[src/rtl/rtc_pkg.sv]
// Shared definitions for the time-set controller.
//   state_t  : FSM state encoding (IDLE, SET_HR, SET_MIN, SET_SEC)
//   FLD_*    : codes driven on the field output for the display blinker
//   HR_MAX / MS_MAX : highest legal two-digit value for hours / min-sec
//   bcd2_t   : one two-digit BCD field
//   bcd_inc  : increments a two-digit BCD field with wrap to 00
package rtc_pkg;

  typedef enum logic [1:0] {
    IDLE    = 2'b00,
    SET_HR  = 2'b01,
    SET_MIN = 2'b10,
    SET_SEC = 2'b11
  } state_t;

  localparam logic [1:0] FLD_NONE = 2'b00;
  localparam logic [1:0] FLD_HR   = 2'b01;
  localparam logic [1:0] FLD_MIN  = 2'b10;
  localparam logic [1:0] FLD_SEC  = 2'b11;

  localparam logic [7:0] HR_MAX = 8'd23;
  localparam logic [7:0] MS_MAX = 8'd59;

  typedef struct packed {
    logic [3:0] hi;
    logic [3:0] lo;
  } bcd2_t;

  // Anything at or above the limit (including captured illegal values)
  // wraps to 00; otherwise the low digit rolls 9 -> 0 into the high digit.
  function automatic bcd2_t bcd_inc(input bcd2_t v, input logic [7:0] max);
    logic [7:0] bin;
    bin = 8'(v.hi) * 8'd10 + 8'(v.lo);
    if (bin >= max)
      return '0;
    else if (v.lo >= 4'd9)
      return '{hi: v.hi + 4'd1, lo: 4'd0};
    else
      return '{hi: v.hi, lo: v.lo + 4'd1};
  endfunction

endpackage

[src/rtl/time_set_ctrl_if.sv]
// Bus between the time-set controller and its surroundings.
//   btn_mode, btn_inc : raw bouncing buttons (active-high)
//   cur_*             : live BCD time from the timekeeping counter
//   set_*             : edited BCD time (shadow registers)
//   load              : one-cycle pulse, counter copies set_* on it
//   set_active        : high while editing; counter holds its count
//   field             : field under edit (FLD_* codes)
// master = environment (buttons, counter, display); slave = controller.
interface time_set_ctrl_if;
  logic       btn_mode;
  logic       btn_inc;
  logic [3:0] cur_hrm, cur_hrl, cur_min_m, cur_min_l, cur_sec_m, cur_sec_l;
  logic [3:0] set_hrm, set_hrl, set_min_m, set_min_l, set_sec_m, set_sec_l;
  logic       load;
  logic       set_active;
  logic [1:0] field;

  modport master (
    output btn_mode, btn_inc,
    output cur_hrm, cur_hrl, cur_min_m, cur_min_l, cur_sec_m, cur_sec_l,
    input  set_hrm, set_hrl, set_min_m, set_min_l, set_sec_m, set_sec_l,
    input  load, set_active, field
  );

  modport slave (
    input  btn_mode, btn_inc,
    input  cur_hrm, cur_hrl, cur_min_m, cur_min_l, cur_sec_m, cur_sec_l,
    output set_hrm, set_hrl, set_min_m, set_min_l, set_sec_m, set_sec_l,
    output load, set_active, field
  );
endinterface

[src/rtl/btn_debounce.sv]
// Button conditioner: 2-flop synchronizer, level debouncer, press pulse.
//   clk, rst : system clock, asynchronous active-high reset
//   btn_raw  : raw asynchronous bouncing button
//   press    : one-cycle pulse on each accepted 0->1 of the debounced level
// The debounced level follows the synchronized input only after it has
// differed for DEB_CYCLES consecutive cycles; any reversal restarts.
module btn_debounce #(
  parameter int DEB_CYCLES = 1000000
) (
  input  logic clk,
  input  logic rst,
  input  logic btn_raw,
  output logic press
);

  localparam int CW = (DEB_CYCLES > 1) ? $clog2(DEB_CYCLES) : 1;
  localparam logic [CW-1:0] LAST = CW'(DEB_CYCLES - 1);

  logic          sync_a, sync_b;
  logic          level, level_d;
  logic [CW-1:0] cnt;

  // NOTE: every register here uses <= so all flops sample the values from
  // before the edge; blocking = would collapse the synchronizer chain.
  always_ff @(posedge clk or posedge rst) begin
    if (rst) begin
      sync_a  <= 1'b0;
      sync_b  <= 1'b0;
      level   <= 1'b0;
      level_d <= 1'b0;
      cnt     <= '0;
      press   <= 1'b0;
    end else begin
      sync_a <= btn_raw;
      sync_b <= sync_a;
      if (sync_b == level) begin
        cnt <= '0;
      end else if (cnt == LAST) begin
        level <= sync_b;
        cnt   <= '0;
      end else begin
        cnt <= cnt + 1'b1;
      end
      level_d <= level;
      press   <= level & ~level_d;
    end
  end

endmodule

[src/rtl/time_set_ctrl.sv]
// Time-set controller: MODE walks IDLE -> SET_HR -> SET_MIN -> SET_SEC ->
// IDLE, INC bumps the field being edited, and leaving SET_SEC issues LOAD.
//   clk, rst : system clock, asynchronous active-high reset
//   bus      : time_set_ctrl_if.slave (buttons, live time, edited time,
//              load, set_active, field)
module time_set_ctrl
  import rtc_pkg::*;
#(
  parameter int DEB_CYCLES = 1000000
) (
  input  logic             clk,
  input  logic             rst,
  time_set_ctrl_if.slave   bus
);

  logic   mode_press, inc_press;
  state_t state;
  bcd2_t  sh_hr, sh_min, sh_sec;
  logic   load, set_active;
  logic [1:0] field;

  btn_debounce #(.DEB_CYCLES(DEB_CYCLES)) u_mode_deb (
    .clk     (clk),
    .rst     (rst),
    .btn_raw (bus.btn_mode),
    .press   (mode_press)
  );

  btn_debounce #(.DEB_CYCLES(DEB_CYCLES)) u_inc_deb (
    .clk     (clk),
    .rst     (rst),
    .btn_raw (bus.btn_inc),
    .press   (inc_press)
  );

  // set_active and field are updated in the same branch as state so the
  // display and counter see them change on exactly the state edge.
  always_ff @(posedge clk or posedge rst) begin
    if (rst) begin
      state      <= IDLE;
      sh_hr      <= '0;
      sh_min     <= '0;
      sh_sec     <= '0;
      load       <= 1'b0;
      set_active <= 1'b0;
      field      <= FLD_NONE;
    end else begin
      load <= 1'b0;
      if (mode_press) begin
        // MODE wins over a coincident INC.
        unique case (state)
          IDLE: begin
            sh_hr      <= {bus.cur_hrm, bus.cur_hrl};
            sh_min     <= {bus.cur_min_m, bus.cur_min_l};
            sh_sec     <= {bus.cur_sec_m, bus.cur_sec_l};
            state      <= SET_HR;
            set_active <= 1'b1;
            field      <= FLD_HR;
          end
          SET_HR: begin
            state <= SET_MIN;
            field <= FLD_MIN;
          end
          SET_MIN: begin
            state <= SET_SEC;
            field <= FLD_SEC;
          end
          SET_SEC: begin
            state      <= IDLE;
            set_active <= 1'b0;
            field      <= FLD_NONE;
            load       <= 1'b1;
          end
        endcase
      end else if (inc_press) begin
        unique case (state)
          IDLE:    ;
          SET_HR:  sh_hr  <= bcd_inc(sh_hr, HR_MAX);
          SET_MIN: sh_min <= bcd_inc(sh_min, MS_MAX);
          SET_SEC: sh_sec <= bcd_inc(sh_sec, MS_MAX);
        endcase
      end
    end
  end

  assign bus.set_hrm    = sh_hr.hi;
  assign bus.set_hrl    = sh_hr.lo;
  assign bus.set_min_m  = sh_min.hi;
  assign bus.set_min_l  = sh_min.lo;
  assign bus.set_sec_m  = sh_sec.hi;
  assign bus.set_sec_l  = sh_sec.lo;
  assign bus.load       = load;
  assign bus.set_active = set_active;
  assign bus.field      = field;

endmodule

[src/flat_wrapper.sv]
// flat-port wrapper written by rule: the top's interface ports become plain ports
module time_set_ctrl_flat import rtc_pkg::*;
#(
  parameter int DEB_CYCLES = 1000000
)
  (clk, rst, bus_btn_mode, bus_btn_inc, bus_cur_hrm, bus_cur_hrl, bus_cur_min_m, bus_cur_min_l, bus_cur_sec_m, bus_cur_sec_l, bus_set_hrm, bus_set_hrl, bus_set_min_m, bus_set_min_l, bus_set_sec_m, bus_set_sec_l, bus_load, bus_set_active, bus_field);
  time_set_ctrl_if bus_i ();
  input  logic clk;
  input  logic rst;
  input wire logic [$bits(bus_i.btn_mode)-1:0] bus_btn_mode;
  input wire logic [$bits(bus_i.btn_inc)-1:0] bus_btn_inc;
  input wire logic [$bits(bus_i.cur_hrm)-1:0] bus_cur_hrm;
  input wire logic [$bits(bus_i.cur_hrl)-1:0] bus_cur_hrl;
  input wire logic [$bits(bus_i.cur_min_m)-1:0] bus_cur_min_m;
  input wire logic [$bits(bus_i.cur_min_l)-1:0] bus_cur_min_l;
  input wire logic [$bits(bus_i.cur_sec_m)-1:0] bus_cur_sec_m;
  input wire logic [$bits(bus_i.cur_sec_l)-1:0] bus_cur_sec_l;
  output wire logic [$bits(bus_i.set_hrm)-1:0] bus_set_hrm;
  output wire logic [$bits(bus_i.set_hrl)-1:0] bus_set_hrl;
  output wire logic [$bits(bus_i.set_min_m)-1:0] bus_set_min_m;
  output wire logic [$bits(bus_i.set_min_l)-1:0] bus_set_min_l;
  output wire logic [$bits(bus_i.set_sec_m)-1:0] bus_set_sec_m;
  output wire logic [$bits(bus_i.set_sec_l)-1:0] bus_set_sec_l;
  output wire logic [$bits(bus_i.load)-1:0] bus_load;
  output wire logic [$bits(bus_i.set_active)-1:0] bus_set_active;
  output wire logic [$bits(bus_i.field)-1:0] bus_field;
  assign bus_i.btn_mode = bus_btn_mode;
  assign bus_i.btn_inc = bus_btn_inc;
  assign bus_i.cur_hrm = bus_cur_hrm;
  assign bus_i.cur_hrl = bus_cur_hrl;
  assign bus_i.cur_min_m = bus_cur_min_m;
  assign bus_i.cur_min_l = bus_cur_min_l;
  assign bus_i.cur_sec_m = bus_cur_sec_m;
  assign bus_i.cur_sec_l = bus_cur_sec_l;
  assign bus_set_hrm = bus_i.set_hrm;
  assign bus_set_hrl = bus_i.set_hrl;
  assign bus_set_min_m = bus_i.set_min_m;
  assign bus_set_min_l = bus_i.set_min_l;
  assign bus_set_sec_m = bus_i.set_sec_m;
  assign bus_set_sec_l = bus_i.set_sec_l;
  assign bus_load = bus_i.load;
  assign bus_set_active = bus_i.set_active;
  assign bus_field = bus_i.field;
  time_set_ctrl #(.DEB_CYCLES(DEB_CYCLES)) u_core (.clk(clk), .rst(rst), .bus(bus_i));
endmodule
[config.mk]
export PLATFORM = ihp-sg13g2
export DESIGN_NAME = time_set_ctrl_flat
export DESIGN_NICKNAME = d
export VERILOG_FILES = /design/src/rtl/rtc_pkg.sv /design/src/rtl/time_set_ctrl_if.sv /design/src/rtl/btn_debounce.sv /design/src/rtl/time_set_ctrl.sv /design/src/flat_wrapper.sv
export SDC_FILE = /design/constraint.sdc
export NUM_CORES = 1
export LEC_CHECK = 0
export ABC_AREA = 1
export BUFFER_PORTS_ARGS = -buffer_cell sg13g2_buf_4
export CORE_ASPECT_RATIO = 0.8
export CORE_MARGIN = 35
export CORE_UTILIZATION = 50
export DETAILED_ROUTE_END_ITERATION = 16
export PLACE_DENSITY = 0.73
export SLEW_MARGIN = 20
export SYNTH_ARGS = -nofsm -noshare
export SYNTH_HDL_FRONTEND = slang
export SYNTH_SLANG_ARGS = --single-unit
[constraint.sdc]
create_clock -name clk -period 2.1 [get_ports clk]
set_input_delay 0.21 -clock clk [delete_from_list [all_inputs] [get_ports clk]]
set_output_delay 0.21 -clock clk [all_outputs]
set_load 0.01 [all_outputs]
==> results.json <==
{
  "r2r_cells": 10,
  "p_per_area_nw_per_um2": 370.7,
  "cts_num_sinks": 78,
  "cts_setup_buffers": 0,
  "grt_pass1_wl_mm": 19.39,
  "ys_warn_count": 1,
  "synth_comb_area_leader": "simple AND/OR/NAND/NOR gates",
  "hold_viol": 0,
  "clk_latency_ns": 0.33,
  "stdcell_area_sq_um": 8020,
  "hold-path-cell-count": 3,
  "core_sq_um": 12640,
  "hpwl_mm": 9.426,
  "die_h_um": 173.3,
  "status": "finished with violations",
  "end_kind": "flip-flop",
  "pre_cts_ws_ns": 0.2694,
  "critPathLaunchType": "flip-flop",
  "cap_violations": 0,
  "cp.required_ns": 2.30,
  "rsz0062_at_grt": "no",
  "drtPass1Iterations": 4,
  "antenna_found_initial": 0,
  "wirelength_mm": 11.95,
  "placed_area_sq_um": 7584,
  "io_pins": 56,
  "fin_ws_ns": 0.2666,
  "place_congestion": 0.5228,
  "syn_avg_cell_area_sq_um": 15.73,
  "layout_commonest_cell": "dfrbpq_1",
  "cts_resized": 0,
  "path_max_fanout": 6,
  "synth-simple-area-share_pct": 25.69,
  "nets": 544,
  "wl_per_cell_um": 23.15,
  "vias": 3067,
  "hold_path.class": "input pin to flip-flop",
  "antenna_cells": 0,
  "synth_xor_area_share_pct": 1.742,
  "synthMuxAreaShare_pct": 0.2721,
  "instances_no_fill": 516,
  "slew_viol_final": 0,
  "worstSetupPathType": "flip-flop to flip-flop",
  "yosysUniqueCellTypes": 25,
  "power_uw": 2973,
  "final_cell_mix": "78 x dfrbpq_1, 72 x inv_1, 64 x nor2_1",
  "cts_buffers": 17,
  "clk_pin_slew_ns": 0.03,
  "taps": 0,
  "clock_power_share_pct": 31.9,
  "slew_headroom_pct": 86.73,
  "leakagePower_uw": 0.3371,
  "first_global_vias": 3137,
  "setup_viol": 0,
  "ys_ff_latch": 78,
  "netlist_area_sq_um": 6668,
  "layout-drive-gt1-share_pct": 16.67,
  "comb_power_share_pct": 2.3,
  "grt.overflow.total": 0,
  "p_int_uw": 2561,
  "pwr-share-seq_pct": 65.8,
  "tightest_slew_ns": 0.3327,
  "swShare_pct": 13.86,
  "cp.arrival_ns": 2.03,
  "drv_fanout": 1,
  "yosysSeqAreaShare_pct": 57.31,
  "power.switching_uw": 412.2,
  "cts_max_level": 4,
  "viasPerCell": 5.944,
  "fin_tns_setup_ns": 0,
  "violations": "fanout limit",
  "cts-root-buf": "buf_4",
  "dieArea_sq_um": 34500,
  "placed_cells": 495,
  "num_rows": 26,
  "grt_max_degree": 17,
  "clock_skew_ns": 0.003373,
  "syn_inst": 424,
  "area_growth_pct": 20.27,
  "track_usage_pct": 4.777,
  "start_util_pct": 52.74,
  "ant_nets": 0,
  "cts_tree": "done",
  "drc": 0,
  "timing.fmax_mhz": 545.4,
  "fp.dieW_um": 199.1,
  "min_period_ns": 1.833,
  "syn_nets": 452,
  "clockBufferDepth": 2,
  "synth_compound_area_share_pct": 8.616,
  "hold_buffers": 2,
  "drt_iter0_markers": 163,
  "ir_worst_vdd_mv": 4.846,
  "post-route-period-util_pct": 87.31,
  "numPortBuffers": 55
}
-- synth_stat cells, drive strengths merged --
library cell / instances / share of area (%)
dfrbpq: 78 / 57
inv: 70 / 5.7
nor2: 65 / 7.1
nand2: 49 / 5.6
nor3: 41 / 6.1
nand3: 26 / 3.5
a21oi: 23 / 3.1
a22oi: 19 / 3.1
o21ai: 16 / 2.2
buf: 6 / 0.65
xnor2: 6 / 1.3
nand4: 5 / 0.82
nor2b: 5 / 0.84
and2: 4 / 0.54
nand2b: 3 / 0.41
nor4: 2 / 0.33
xor2: 2 / 0.44
a221oi: 1 / 0.22
mux2: 1 / 0.27
nand3b: 1 / 0.19
or4: 1 / 0.22
-- cell type report --
type | instances | area (sq um)
multi-input combinational | 270 | 2422
sequential | 78 | 3821
inverter | 70 | 381.0
clock buffer | 17 | 391.9
fill | 632 | 4623
clock inverter | 2 | 10.89
timing repair buffer | 79 | 992.5
-- sequential cells by signal, indices dropped and copies added, names as in the netlist, 2 cells and up --
signal / flops
u_core.bus.set_sec_l: 4
u_core.bus.field: 2
u_core.u_mode_deb.cnt: 20
u_core.bus.set_min_m: 4
u_core.bus.set_hrl: 4
u_core.u_inc_deb.cnt: 20
u_core.bus.set_min_l: 4
u_core.bus.set_hrm: 4
u_core.bus.set_sec_m: 4
-- power groups by stage --
stage	sequential (uW)	clock [uW]	combinational, uW
2_1_floorplan	1980	0	25.7
3_3_place_gp	1970	0	66.7
3_5_place_dp	1970	0	68.0
4_1_cts	1950	973	70.6
5_1_grt	1950	1030	75.8
6_report	1960	949	69.3
-- path summary, 6_finish.rpt --
kind | startpoint | endpoint | slack (ns)
max | u_core.u_inc_deb.cnt[0] | u_core.u_inc_deb.cnt[18] | 0.27
min | bus_cur_sec_m[3] | u_core.bus.set_sec_m[3] | 0.05
max reg2reg | u_core.u_inc_deb.cnt[0] | u_core.u_inc_deb.cnt[18] | 0.27
min reg2reg | u_core.u_inc_deb.sync_a | u_core.u_inc_deb.sync_b | 0.19
max in group asynchronous | rst | u_core.bus.set_hrm[0] | 1.31
min in group asynchronous | rst | u_core.u_mode_deb.cnt[16] | 0.17
-- worst max-delay path, stage by stage, from the launching register on --
cell	delay, ns
dfrbpq_1	0.20
nand2_2	0.08
nor3_2	0.15
nand4_1	0.21
nor3_2	0.17
nand3_1	0.18
nor3_2	0.16
nand3_1	0.16
nor3_2	0.19
a21oi_1	0.11
nor3_1	0.09
-- layer usage --
layer | global-route usage (%) | share of wire, % | up-vias | wire length (um)
Metal5 | 0 | 0 | - | 0
Metal2 | 11.74 | 54 | 1392 | 6440
Metal1 | - | - | 1633 | -
Metal4 | 0 | 1.5 | 0 | 177
Metal3 | 7.735 | 45 | 42 | 5327
-- cell families after synthesis --
group                  after synthesis
AND/OR/NAND/NOR                    202
buffers and inverters               76
flip-flops                          78
XOR/XNOR                             8
multiplexers                         1
AO/OA/AOI/OAI                       59
-- metrics by stage --
stage          hold slack, ns  utilization [%]
6_report              0.05460            63.43
5_1_grt               0.04078            63.43
4_1_cts               0.03732            63.43
3_5_place_dp           0.1863            59.99
3_3_place_gp           0.1844            59.99
2_1_floorplan          0.1836                -
Note: power is estimated with default switching activity, not from simulation.
